[src/rtl/sp_ram_pkg.sv]
// Shared helpers for sp_ram_arb: requester-id width, tag record width,
// packed-port field extraction and one-hot to index conversion.
package sp_ram_pkg;

  localparam int unsigned C_VEC_MAX   = 512;
  localparam int unsigned C_FIELD_MAX = 64;
  localparam int unsigned C_NREQ_MAX  = 8;

  // Width needed to index n requesters, never below one bit.
  function automatic int clog2_min1(input int n);
    int r;
    r = 0;
    while ((1 << r) < n) r++;
    return (r < 1) ? 1 : r;
  endfunction

  // Read-tag record is {valid, id}.
  function automatic int tag_width(input int idw);
    return 1 + idw;
  endfunction

  // Field idx of width w from a packed vector, zero-extended to C_FIELD_MAX.
  function automatic logic [C_FIELD_MAX-1:0] field_get(input logic [C_VEC_MAX-1:0] vec,
                                                      input int unsigned idx,
                                                      input int unsigned w);
    logic [C_FIELD_MAX-1:0] mask;
    mask = (w >= C_FIELD_MAX) ? '1 : ((C_FIELD_MAX'(1) << w) - C_FIELD_MAX'(1));
    return C_FIELD_MAX'(vec >> (idx * w)) & mask;
  endfunction

  function automatic int unsigned onehot_idx(input logic [C_NREQ_MAX-1:0] oh);
    int unsigned r;
    r = 0;
    for (int i = 0; i < C_NREQ_MAX; i++) begin
      if (oh[i]) r = i;
    end
    return r;
  endfunction

endpackage

[src/rtl/rr_arb.sv]
// Combinational round-robin grant; ptr is the last granted index and is held by the caller.
// Build macro SP_RAM_ARB_PRIO0_EN: requester 0 always wins, 1..G_NREQ-1 rotate among themselves.
module rr_arb #(
  parameter int G_NREQ = 2,
  parameter int G_IDW  = 1
) (
  input  logic [G_NREQ-1:0] req,
  input  logic [G_IDW-1:0]  ptr,
  output logic [G_NREQ-1:0] gnt
);

  // Distance of pos from start around a ring of the given size.
  function automatic int ring_dist(input int pos, input int start, input int size);
    return (pos >= start) ? pos - start : pos + size - start;
  endfunction

  always_comb begin
    int p;
    int s;
    gnt = '0;
    p   = int'(ptr);
`ifdef SP_RAM_ARB_PRIO0_EN
    // Requester i sits at ring position i-1; search starts just after ptr.
    s      = (p >= G_NREQ - 1) ? 0 : p;
    gnt[0] = req[0];
    for (int i = 1; i < G_NREQ; i++) begin
      gnt[i] = req[i] & ~req[0];
      for (int j = 1; j < G_NREQ; j++) begin
        if (req[j] && (ring_dist(j - 1, s, G_NREQ - 1) < ring_dist(i - 1, s, G_NREQ - 1)))
          gnt[i] = 1'b0;
      end
    end
`else
    s = (p >= G_NREQ - 1) ? 0 : p + 1;
    for (int i = 0; i < G_NREQ; i++) begin
      gnt[i] = req[i];
      for (int j = 0; j < G_NREQ; j++) begin
        if (req[j] && (ring_dist(j, s, G_NREQ) < ring_dist(i, s, G_NREQ)))
          gnt[i] = 1'b0;
      end
    end
`endif
  end

endmodule

[src/rtl/sp_ram_arb.sv]
// Round-robin arbiter sharing one single-port RAM, with tagged fixed-latency read return.
// Build macro SP_RAM_ARB_PRIO0_EN gives requester 0 absolute priority.
module sp_ram_arb
  import sp_ram_pkg::*;
#(
  parameter int G_NREQ  = 2,
  parameter int G_ADDR  = 10,
  parameter int G_WIDTH = 16,
  parameter int G_RDLAT = 1,
  parameter int G_IDW   = clog2_min1(G_NREQ)
) (
  input  logic                        clk,
  input  logic                        rst_n,
  input  logic [G_NREQ-1:0]           req_vld,
  input  logic [G_NREQ-1:0]           req_we,
  input  logic [G_NREQ*G_ADDR-1:0]    req_addr,
  input  logic [G_NREQ*G_WIDTH-1:0]   req_din,
  output logic [G_NREQ-1:0]           req_rdy,
  output logic [G_NREQ-1:0]           rd_vld,
  output logic [G_WIDTH-1:0]          rd_dat,
  input  logic                        ram_clrrdy,
  output logic                        ram_we,
  output logic [G_ADDR-1:0]           ram_addr,
  output logic [G_WIDTH-1:0]          ram_din,
  input  logic [G_WIDTH-1:0]          ram_dout
);

  localparam int C_TAG_W = tag_width(G_IDW);

  logic [G_NREQ-1:0]  req_elig;
  logic [G_NREQ-1:0]  gnt;
  logic               any_gnt;
  int unsigned        gnt_idx;

  logic [G_IDW-1:0]   ptr_q, ptr_d;
  logic               ram_we_q, ram_we_d;
  logic [G_ADDR-1:0]  ram_addr_q, ram_addr_d;
  logic [G_WIDTH-1:0] ram_din_q, ram_din_d;
  logic [C_TAG_W-1:0] tag_q [G_RDLAT+1];
  logic [C_TAG_W-1:0] tag_d [G_RDLAT+1];

  // Grants depend only on valid, pointer and clear status, never on the payload.
  assign req_elig = req_vld & {G_NREQ{ram_clrrdy}};

  rr_arb #(
    .G_NREQ (G_NREQ),
    .G_IDW  (G_IDW)
  ) u_rr_arb (
    .req (req_elig),
    .ptr (ptr_q),
    .gnt (gnt)
  );

  assign req_rdy = gnt & {G_NREQ{rst_n}};

  always_comb begin
    any_gnt    = |gnt;
    gnt_idx    = onehot_idx(C_NREQ_MAX'(gnt));
    ptr_d      = ptr_q;
    ram_we_d   = 1'b0;
    ram_addr_d = ram_addr_q;
    ram_din_d  = ram_din_q;
    if (any_gnt) begin
      ram_we_d   = |(req_we & gnt);
      ram_addr_d = G_ADDR'(field_get(C_VEC_MAX'(req_addr), gnt_idx, G_ADDR));
      ram_din_d  = G_WIDTH'(field_get(C_VEC_MAX'(req_din), gnt_idx, G_WIDTH));
`ifdef SP_RAM_ARB_PRIO0_EN
      if (!gnt[0]) ptr_d = G_IDW'(gnt_idx);
`else
      ptr_d = G_IDW'(gnt_idx);
`endif
    end
    tag_d[0] = {any_gnt & ~ram_we_d, G_IDW'(gnt_idx)};
    for (int k = 1; k <= G_RDLAT; k++) begin
      tag_d[k] = tag_q[k-1];
    end
  end

  always_ff @(posedge clk or negedge rst_n) begin
    if (!rst_n) begin
      ptr_q      <= G_IDW'(G_NREQ - 1);
      ram_we_q   <= 1'b0;
      ram_addr_q <= '0;
      ram_din_q  <= '0;
      for (int k = 0; k <= G_RDLAT; k++) tag_q[k] <= '0;
    end else begin
      ptr_q      <= ptr_d;
      ram_we_q   <= ram_we_d;
      ram_addr_q <= ram_addr_d;
      ram_din_q  <= ram_din_d;
      for (int k = 0; k <= G_RDLAT; k++) tag_q[k] <= tag_d[k];
    end
  end

  assign ram_we   = ram_we_q;
  assign ram_addr = ram_addr_q;
  assign ram_din  = ram_din_q;

  // The last tag stage lines up with the RAM's dout for the same read.
  always_comb begin
    rd_vld = '0;
    for (int i = 0; i < G_NREQ; i++) begin
      if (tag_q[G_RDLAT][C_TAG_W-1] && (tag_q[G_RDLAT][G_IDW-1:0] == G_IDW'(i)))
        rd_vld[i] = 1'b1;
    end
  end

  assign rd_dat = ram_dout;

endmodule

[config.mk]
export PLATFORM = ihp-sg13g2
export DESIGN_NAME = sp_ram_arb
export DESIGN_NICKNAME = d
export VERILOG_FILES = /design/src/rtl/sp_ram_pkg.sv /design/src/rtl/rr_arb.sv /design/src/rtl/sp_ram_arb.sv
export SDC_FILE = /design/constraint.sdc
export NUM_CORES = 1
export LEC_CHECK = 0
export BUFFER_PORTS_ARGS = -buffer_cell sg13g2_buf_2
export CAP_MARGIN = 20
export CORE_UTILIZATION = 46
export CTS_CLUSTER_SIZE = 5
export DETAILED_ROUTE_END_ITERATION = 10
export HOLD_SLACK_MARGIN = 0.1
export PLACE_DENSITY = 0.83
export SYNTH_ARGS = -nofsm -noshare
export SYNTH_HDL_FRONTEND = slang
export SYNTH_SLANG_ARGS = --single-unit
[constraint.sdc]
create_clock -name clk -period 1 [get_ports clk]
set_input_delay 0.15 -clock clk [delete_from_list [all_inputs] [get_ports clk]]
set_output_delay 0.15 -clock clk [all_outputs]
set_load 0.05 [all_outputs]
After elaboration in Yosys (flattened, before gate mapping)
Cells that the tools add are included.

cells by class
  mux-type cells = 11
  reduce and logical (&&, ||, !) cells = 8
  order comparisons = 7
  add/subtract/negate cells = 5
  shift-type cells = 2
  bitwise logic cells = 6
  multiply operators = 1

operators by type and width
  cell                     count
  $lt A32 B32 Y1           4
  $mux W32                 3
  $sub A3 B32 Y32 const A  2
  $ge A1 B32 Y1 const A    1
  $ge A2 B32 Y1 const A    1
  $mul A32 B3 Y31 const B  1
  $shr A20 B32 Y10         1
  $shr A32 B5 Y16          1
  $sub A1 B32 Y32 const A  1
  $sub A2 B32 Y32 const A  1
  $mux W1                  8
  $and A2 B2 Y2            3
  $logic_and A1 B1 Y1      6
  $reduce_or A2 Y1         2
  $add A1 B1 Y2 const B    1
  $not A1 Y1               2
  $and A1 B1 Y1            1
  $ge A1 B1 Y1 const B     1

word-level totals
  output and inout port bits = 47
  register bits = 32
  bits of input ports = 75
  word-level logic and storage cells = 46

Depth between registers and ports, before layout
Gate-level depths: netlist of run 1.

  depth in word-level cells = 13
  mapped depth = 6
  depth with buffers taken out = 3

Hierarchy
From an unflattened synthesis of run 1, not the netlist that was laid out.

unflattened totals
  cells, all modules = 123
  area, all modules = 2935.7 um^2

by module, submodules not included
  module      sequential area each (um^2)  cells an instance  area each (um^2)  instances
  sp_ram_arb  1567.6                       119                2903.0            1
  rr_arb      0.0                          4                  32.7              1

Least setup slack after synthesis of run 1
Ideal clock, no wire load.

  path type = reg2out
  from = register ptr_q
  to = output port req_rdy[1]
  buffers on the path = 2
  arrival time = 788 ps
  cell stages (with the launch flop) = 5
  data required time = 850 ps
  path slack = 62 ps
  path through = dfrbpq_1 nand2b_1 buf_4 buf_4 and4_1

on the way
  word-level cells in the longest chain between the ends = 9
  elaborated cells on any way between the ends = 18
  those cells by class = 5 x add/sub; 5 x order compare; 5 x mux; 1 x bitwise; 2 x reduce/logical

RTL lines
  what                                           line              RTL
  from (decl)                                    sp_ram_arb.sv:35  logic [G_IDW-1:0] ptr_q, ptr_d;
  from (signal assigned)                         sp_ram_arb.sv:81  ptr_q <= G_IDW'(G_NREQ - 1);
  from (signal assigned)                         sp_ram_arb.sv:87  ptr_q <= ptr_d;
  $add A1 B1 Y2 or $ge A1 B1 Y1 (tied branches)  rr_arb.sv:34      s = (p >= G_NREQ - 1) ? 0 : p + 1;
  $mux W32 *                                     rr_arb.sv:34
  $sub A3 B32 Y32, or another cell as far along  rr_arb.sv:14      return (pos >= start) ? pos - start : pos + size - start;
  $mux W32                                       rr_arb.sv:14
  $lt A32 B32 Y1                                 rr_arb.sv:38      if (req[j] && (ring_dist(j, s, G_NREQ) < ring_dist(i, s, G_NREQ)))
  $logic_and A1 B1 Y1                            rr_arb.sv:38
  $mux W1                                        rr_arb.sv:38
  $mux W1 *                                      rr_arb.sv:38
  $and A2 B2 Y2 *                                sp_ram_arb.sv:54  assign req_rdy = gnt & {G_NREQ{rst_n}};
  to (decl)                                      sp_ram_arb.sv:18  output logic [G_NREQ-1:0] req_rdy,

Every way passes the cells marked *; elsewhere a longest branch is shown, timed or not.

Worst setup path in the final report of run 1
Ends and elaborated chain as after synthesis.

==> results of run 1 <==
logic make-up after synthesis:
family / count (synthesis) / share of synthesized area
AND/OR/NAND/NOR: 39 / 0.110
flip-flops: 32 / 0.471
AO/OA/AOI/OAI: 82 / 0.238
buffers and inverters: 63 / 0.181
cells in the final DEF (no fill, tap or decap):
cell,n
buf_2,97
dfrbpq_1,32
inv_1,28
a21oi_1,28
and2_1,27
o21ai_1,27
a22oi_1,27
buf_1,25
buf_4,12
dlygate4sd3_1,6
nor2b_1,2
nand2_1,2
and4_1,2
nand3_1,2
nand3b_1,2
nor2_1,1
nand2b_1,1
buf_8,1
registers in the layout, indices dropped and copies added, names as in the netlist:
signal and cells:
ram_addr 10, tag_d 2, tag_q 2, ram_we 1, ptr_q 1, ram_din 16
path summary, 6_finish.rpt:
| kind | start | end | slack (ps) | depth (start not counted) |
|---|---|---|---|---|
| setup reg to reg | ptr_q$_DFFE_PN1P_ | ram_din[14]$_DFFE_PN0P_ | 50 | 6 |
| setup / recovery | ptr_q$_DFFE_PN1P_ | req_rdy[1] | 40 | 3 |
| hold / removal | req_din[8] | ram_din[8]$_DFFE_PN0P_ | 110 | 3 |
| max in group asynchronous | rst_n | ram_addr[8]$_DFFE_PN0P_ | 520 | 2 |
| min in group asynchronous | rst_n | ram_we$_DFF_PN0_ | 170 | 1 |
| hold reg to reg | tag_d[0]$_DFF_PN0_ | tag_q[0]$_DFF_PN0_ | 200 | 0 |
layout make-up:
type | count | area share
Clock buffer | 9 | 0.0308
Inverter | 28 | 0.0360
Multi-Input combinational cell | 121 | 0.274
Sequential cell | 32 | 0.370
Timing Repair Buffer | 132 | 0.290
critical path, delay by kind of cell, from the launching register on:
family | cells | cell delay (ps)
and+or+nand+nor | 2 | 280
DFF | 1 | 210
buffers and inverters | 1 | 100
layer usage:
metal / wire length (um) / part of all wire / track usage / vias to the layer above
Metal2: 4380 / 0.54 / 0.202 / 820
Metal4: 207 / 0.025 / 0.000333 / 0
Metal1: - / - / - / 951
Metal3: 3580 / 0.44 / 0.120 / 46
Metal5: 0 / 0 / 0 / -
stage by stage:
stage	utilization	hold slack, ps	setup slack [ps]	total power (W)	instance area, um^2
floorplan	-	184	62.1	0.00256	3330
global placement	0.566	185	62.8	0.00273	3970
detailed placement	0.566	184	12.9	0.00276	3970
CTS	0.596	101	24.4	0.00339	4190
global route	0.603	102	0.330	0.00352	4240
finish	0.603	111	38.2	0.00339	4240
what timing repair did:
item / CTS / global route
setup buffers: 2 / 0
hold buffers: 4 / 2
hold endpoints to repair: 4 / 2
endpoints found under the setup margin: 1 / 4
resized for setup: 1 / 2
power groups by stage:
stage | Clock [W] | Combinational, W | Sequential [W]
3_3_place_gp | 0 | 0.000784 | 0.00195
4_1_cts | 0.000636 | 0.000820 | 0.00194
6_report | 0.000623 | 0.000827 | 0.00194
5_1_grt | 0.000687 | 0.000887 | 0.00195
2_1_floorplan | 0 | 0.000373 | 0.00219
3_5_place_dp | 0 | 0.000806 | 0.00195
==> impl_metrics.toml, run 1 <==
[run_status]
status = "finished clean"

[logic_synthesis]
synth_common_cells = "dfrbpq_1 (32), a21oi_1 (28), inv_1 (28)"
synth_ff_type = "dfrbpq_1"
syn_nets = 291
synth_cells = 216
syn_area_um2 = 3330
synth_largest_area_cell = "dfrbpq_1"
synth_cell_types = 17
syn_area_per_cell_um2 = 15.4
seq_area_frac_synth = 0.471
yosysMostFrequentCell = "dfrbpq_1"
yosys_warnings = 1
synth.ff_latch_count = 32
synth_top_area_frac = 0.471
synthTopCellsByArea = "dfrbpq_1 (47%), a22oi_1 (8.8%), a21oi_1 (7.6%), and2_1 (7.4%), o21ai_1 (7.4%)"

[global_route]
grt_pass1_vias = 1844
globalRoute.totalOverflow = 0
grt_usage = 0.0781
antenna_found_initial = 0
grt_first_pass_wirelength_mm = 12.2
grt_max_degree = 9

[sta]
post-route-period-util = 0.962
rsz0062_at_grt = "false"
skew_ps = 2.09
drv_fanout = 0
fin_crit_ps = 962
setup_viol = 0
fmax_ghz = 1.04
max-slew-margin-rel = 0.902
fin_tns_setup_ps = 0
tightestPinTransition_ps = 247
timing_hold_violations_final = 0
slew_viol_final = 0

[routing]
dr_total_vias = 1817
drc_errors = 0
drtAntennaViolNets = 0
vias_per_cell = 5.64
route.detailed.wl_per_inst_um = 25.3
routed_wl_mm = 8.16
firstDrtPassIters = 4
drt_iter0_drc = 95

[cts]
cts_buffer_depth = 2
insertion_delay_ps = 220
cts-htree-levels = 3
numCtsBuffers = 9
clock_sinks = 32
cts_tree = "built"
root_buffer = "buf_4"
clk_transition_reported_paths_ps = 40

[die]
start_util = 0.474
dieWidth_um = 120
rows = 22
core_area_um2 = 7030
ioPinCount = 122
dieArea_um2 = 14400
fp.dieH_um = 120
n_tap_cell = 0

[power]
swShare = 0.260
static-leakage-power_nw = 200
p_int_w = 0.00251
comb_power_share = 0.244
switching_power_w = 0.000882
pwr_density_cell_nw_per_um2 = 799
seqPwrFrac = 0.572
clockPowerShare = 0.184
peakVddDrop_mv = 5.68

[setup_path]
crit_fanout = 4
path_cells = "nand2b_1 > and4_1 > buf_8"
slowest_delay_ps = 210
endpoint_kind = "output port"
startpoint_type = "flop"
cp.required_ps = 850
arrival_ps = 810
cp_slowest_cell = "dfrbpq_1"
path_class = "flop to output port"

[final_layout]
regArea_um2 = 1570
stdcell_count = 322
nets = 399
multi_input_area_um2 = 1160
drive_above_1_share = 0.342
syn2layout_area_growth_pct = 27.2
fill_cells = 405
antenna_cells = 0

[placement]
place_inst = 305
place_congestion = 0.526
io_buffers = 89
dp_hpwl_mm = 6.59

[hold_path]
min_path_type = "primary input to flop"

[run]
maxCapViolations = 0
(Power assumes the default switching activity.)
==> run 2, diff against run 1 <==
--- a/config.mk
+++ b/config.mk
@@ -7,11 +7,13 @@
 export LEC_CHECK = 0
 export BUFFER_PORTS_ARGS = -buffer_cell sg13g2_buf_2
 export CAP_MARGIN = 20
-export CORE_UTILIZATION = 46
+export CORE_UTILIZATION = 43
 export CTS_CLUSTER_SIZE = 5
 export DETAILED_ROUTE_END_ITERATION = 10
+export GPL_ROUTABILITY_DRIVEN = 0
 export HOLD_SLACK_MARGIN = 0.1
-export PLACE_DENSITY = 0.83
+export PLACE_DENSITY = 0.81
 export SYNTH_ARGS = -nofsm -noshare
 export SYNTH_HDL_FRONTEND = slang
+export SYNTH_HIERARCHICAL = 1
 export SYNTH_SLANG_ARGS = --single-unit
==> impl_metrics.toml, run 2 <==
[routing]
drtAntennaViolNets = 0
drt_iter0_drc = 55
vias_per_cell = 5.03
route.detailed.wl_per_inst_um = 29.7
routed_wl_mm = 7.13
drc_errors = 0
firstDrtPassIters = 4
dr_total_vias = 1206

[setup_path]
path_buf_inv = 4
endpoint_kind = "flop"
path_class = "flop to flop"
slowest_delay_ps = 180
crit_fanout = 7
r2r_cells = 8
crit_top_cell = "mux2_1"
cp_slowest_cell = "dfrbpq_1"
arrival_ps = 1200
r2r_start = "ptr_q$_DFFE_PN1P_"
critPathTopFamily = "buffers and inverters"
path_cells = "inv_2 > nand2b_1 > and2_2 > buf_8 > buf_4 > buf_2 > mux2_1 > mux2_1"
cp.required_ps = 1100
startpoint_type = "flop"
r2r-end = "ram_din[2]$_DFFE_PN0P_"
rrSetupSlack_ps = -100

[logic_synthesis]
synth_common_cells = "mux2_1 (52), dfrbpq_1 (32), buf_1 (16)"
synth_top_area_frac = 0.534
syn_nets = 198
yosys_warnings = 4
synth_ff_type = "dfrbpq_1"
synthTopCellsByArea = "dfrbpq_1 (53%), mux2_1 (32%), buf_16 (4.6%), buf_1 (4.0%), and2_1 (1.9%)"
synth_cells = 123
synth_largest_area_cell = "dfrbpq_1"
seq_area_frac_synth = 0.534
syn_area_um2 = 2940
syn_area_per_cell_um2 = 23.9
synth_cell_types = 13
synth.ff_latch_count = 32
yosysMostFrequentCell = "mux2_1"

[die]
dieArea_um2 = 13800
dieWidth_um = 118
ioPinCount = 122
n_tap_cell = 0
start_util = 0.451
fp.dieH_um = 118
core_area_um2 = 6520
rows = 21

[final_layout]
nets = 317
antenna_cells = 0
regArea_um2 = 1570
layout_commonest_cell = "buf_2"
mostFrequentLayoutCells = "buf_2 (95), mux2_1 (52), dfrbpq_1 (32)"
fill_cells = 331
drive_above_1_share = 0.500
syn2layout_area_growth_pct = 40.7
largest_reg_flops = 16
final_util = 0.634
stdcell_count = 240
multi_input_area_um2 = 1070

[global_route]
grt_first_pass_wirelength_mm = 10.4
globalRoute.totalOverflow = 0
antenna_found_initial = 0
grt_max_degree = 9
grt_usage = 0.0708
grt_pass1_vias = 1375

[power]
static-leakage-power_nw = 183
finalPower_w = 0.00365
peakVddDrop_mv = 4.38
pwr_density_cell_nw_per_um2 = 884

[sta]
timing_hold_violations_final = 0
drv_fanout = 0
skew_ps = 2.15
slew_viol_final = 0
tightestPinTransition_ps = 186
setup_viol = 28
worst_slack_ps = -97.7
rsz0062_at_grt = "true"
fmax_ghz = 0.911
fin_crit_ps = 1100
max-slew-margin-rel = 0.926
post-route-period-util = 1.10

[cts]
cts_tree = "built"
clock_sinks = 32
insertion_delay_ps = 220
cts_buffer_depth = 2
numCtsBuffers = 9
root_buffer = "buf_4"
clk_transition_reported_paths_ps = 40
cts-htree-levels = 3

[placement]
dp_hpwl_mm = 5.69
io_buffers = 89
place_ws_ps = -64.3
place_inst = 214

[hold_path]
hold_depth = 2
hp-start = "req_addr[12]"
min_path_type = "primary input to flop"
min_to = "ram_addr[2]$_DFFE_PN0P_"

[run]
maxCapViolations = 0

[run_status]
violations = "setup timing"
status = "finished, violations left"
## run 2: changes by cell type after synthesis, moves of 5 or more
cell,previous run,this run
mux2_1,0,52
o21ai_1,27,0
a21oi_1,28,2
a22oi_1,27,1
inv_1,28,4
and2_1,27,6
buf_8,9,0
buf_4,6,1
## run 2: cells by family (layout without fill, tap and decap cells)
family / after synthesis / after routing / synth area share
buffers and inverters: 26 / 143 / 0.104
AND/OR/NAND/NOR: 10 / 10 / 0.0303
flip-flops: 32 / 32 / 0.534
multiplexers: 52 / 52 / 0.321
AO/OA/AOI/OAI: 3 / 3 / 0.00988
## run 2: per-layer routing
layer,share of wire,wire length [um],vias up,global-route usage
Metal2,0.57,4080,508,0.186
Metal4,0.015,107,2,0.00103
Metal5,0.00070,5,-,0
Metal1,-,-,672,-
Metal3,0.41,2930,24,0.107
## run 2: cell type report
cell class | count | share of cell area
repair buffers | 130 | 0.324
inverters | 4 | 0.00571
clock buffers | 9 | 0.0316
multi-input cells | 65 | 0.259
flip-flops and latches | 32 | 0.380
## run 2: stage by stage
step	hold slack (ps)	instance area (um^2)	setup TNS, ps
2_1_floorplan	184	2940	0
3_3_place_gp	184	3720	-795
3_5_place_dp	191	3720	-1070
4_1_cts	110	4050	-970
5_1_grt	99.5	4130	-2880
6_report	119	4130	-1240
## run 2: worst max path at each step
stage                                 start                 endpoint  slack, ps  depth (start not counted)
after global routing      ptr_q$_DFFE_PN1P_               req_rdy[0]       -160                          7
after floorplan           ptr_q$_DFFE_PN1P_  ram_addr[0]$_DFFE_PN0P_        0.4                          6
final                     ptr_q$_DFFE_PN1P_   ram_din[2]$_DFFE_PN0P_       -100                          8
after global placement           ram_clrrdy  ram_din[13]$_DFFE_PN0P_        -40                          7
after detailed placement         ram_clrrdy  ram_addr[5]$_DFFE_PN0P_        -60                          7
after CTS                 ptr_q$_DFFE_PN1P_               req_rdy[0]        -90                          7
## run 2: where the power goes
group	internal, W	switching (W)
Combinational	0.000463	0.000541
Clock	0.000328	0.000288
Sequential	0.00197	0.0000618
## run 2: repair_timing
action                                 CTS  global route
gates resized for setup                 13             9
setup endpoints to repair               21            30
setup buffers                           16             2
hold buffers                             0             1
endpoints found under the hold margin    0             1
==> run 3, diff against run 2 <==
--- a/config.mk
+++ b/config.mk
@@ -5,6 +5,7 @@
 export SDC_FILE = /design/constraint.sdc
 export NUM_CORES = 1
 export LEC_CHECK = 0
+export ABC_CLOCK_PERIOD_IN_PS = 1000
 export BUFFER_PORTS_ARGS = -buffer_cell sg13g2_buf_2
 export CAP_MARGIN = 20
 export CORE_UTILIZATION = 43
@@ -13,6 +14,7 @@
 export GPL_ROUTABILITY_DRIVEN = 0
 export HOLD_SLACK_MARGIN = 0.1
 export PLACE_DENSITY = 0.81
+export SKIP_CTS_REPAIR_TIMING = 1
 export SYNTH_ARGS = -nofsm -noshare
 export SYNTH_HDL_FRONTEND = slang
 export SYNTH_HIERARCHICAL = 1
==> impl_metrics.toml, run 3 (same netlist as run 2, synthesis figures left out) <==
[run_status]
status = "finished, violations left"
violations = "setup timing"

[die]
core_area_um2 = 6520
start_util = 0.451
n_tap_cell = 0
ioPinCount = 122
dieArea_um2 = 13800
dieWidth_um = 118
rows = 21
fp.dieH_um = 118

[setup_path]
arrival_ps = 1210
path_class = "flop to flop"
crit_fanout = 5
cp.required_ps = 1100
endpoint_kind = "flop"
startpoint_type = "flop"

[routing]
drt_iter0_drc = 48
routed_wl_mm = 6.87
drtAntennaViolNets = 0
route.detailed.wl_per_inst_um = 29.1
dr_total_vias = 1172
firstDrtPassIters = 4
vias_per_cell = 4.97
drc_errors = 0

[sta]
setup_viol = 14
post-route-period-util = 1.11
timing_hold_violations_final = 0
tightestPinTransition_ps = 187
slew_viol_final = 0
rsz0062_at_grt = "true"
max-slew-margin-rel = 0.925
fin_crit_ps = 1110
worst_slack_ps = -113
fmax_ghz = 0.898
skew_ps = 3.91
drv_fanout = 0
holdWs_ps = 122

[power]
static-leakage-power_nw = 187
peakVddDrop_mv = 5.27
finalPower_w = 0.00361
pwr_density_cell_nw_per_um2 = 891

[global_route]
grt_pass1_vias = 1299
gr-usage-metal3 = 0.103
grt_use_metal4 = 0
antenna_found_initial = 0
grt_usage = 0.0679
use_metal2 = 0.178
top_usage_layer = "Metal2"
globalRoute.totalOverflow = 0
grt_max_degree = 9
grt_first_pass_wirelength_mm = 9.84

[cts]
root_buffer = "buf_4"
cts-htree-levels = 3
insertion_delay_ps = 220
numCtsBuffers = 9
clock_sinks = 32
cts_buffer_depth = 2
cts_tree = "built"
clk_transition_reported_paths_ps = 40

[final_layout]
mostFrequentLayoutCells = "buf_2 (96), mux2_1 (52), dfrbpq_1 (32)"
fill_cells = 332
regArea_um2 = 1570
stdcell_count = 236
syn2layout_area_growth_pct = 38.1
nets = 313
layout_commonest_cell = "buf_2"
largest_reg_flops = 16
multi_input_area_um2 = 1070
drive_above_1_share = 0.492
antenna_cells = 0

[hold_path]
min_path_type = "primary input to flop"

[placement]
io_buffers = 89
place_ws_ps = -64.3
dp_hpwl_mm = 5.69
place_inst = 214

[run]
maxCapViolations = 0
-- run 3: through the flow --
| step | area [um^2] | setup TNS [ps] | utilization |
|---|---|---|---|
| after global placement | 3720 | -795 | 0.570 |
| final | 4050 | -943 | 0.622 |
| after CTS | 3850 | -637 | 0.590 |
| after detailed placement | 3720 | -1070 | 0.570 |
| after global routing | 4050 | -2020 | 0.622 |
| after floorplan | 2940 | 0 | - |
-- run 3: worst paths after layout --
path	cells after the start	endpoint	startpoint	slack (ps)
setup reg to reg	9	ram_din[0]$_DFFE_PN0P_	ptr_q$_DFFE_PN1P_	-110
setup / recovery	9	ram_din[0]$_DFFE_PN0P_	ptr_q$_DFFE_PN1P_	-110
min in group asynchronous	2	ram_din[15]$_DFFE_PN0P_	rst_n	290
max in group asynchronous	3	ram_din[6]$_DFFE_PN0P_	rst_n	520
hold reg to reg	0	tag_q[0]$_DFF_PN0_	tag_d[0]$_DFF_PN0_	200
hold / removal	2	ram_addr[2]$_DFFE_PN0P_	req_addr[12]	120
-- run 3: per-layer routing --
metal   share of wire  routed length (um)
Metal2           0.57                3880
Metal4          0.012                  85
Metal5              0                   0
Metal3           0.42                2900
-- run 3: report_power, final --
| part | total [W] | switching (W) | internal, W |
|---|---|---|---|
| registers | 0.00203 | 0.0000628 | 0.00197 |
| logic | 0.000967 | 0.000528 | 0.000439 |
| clock network | 0.000614 | 0.000286 | 0.000328 |
| total | 0.00361 | 0.000877 | 0.00274 |
-- run 3: cell type report --
cell class,count,share of cell area
Timing Repair Buffer,126,0.312
Clock buffer,9,0.0322
Multi-Input combinational cell,65,0.264
Inverter,4,0.00582
Sequential cell,32,0.387
-- run 3: worst max-delay path, stage by stage (launching register included) --
cell and delay [ps]:
dfrbpq_1 170, inv_2 40, nand2b_1 60, and2_2 120, buf_8 80, buf_16 60
buf_1 100, buf_16 90, mux2_1 150, mux2_1 110
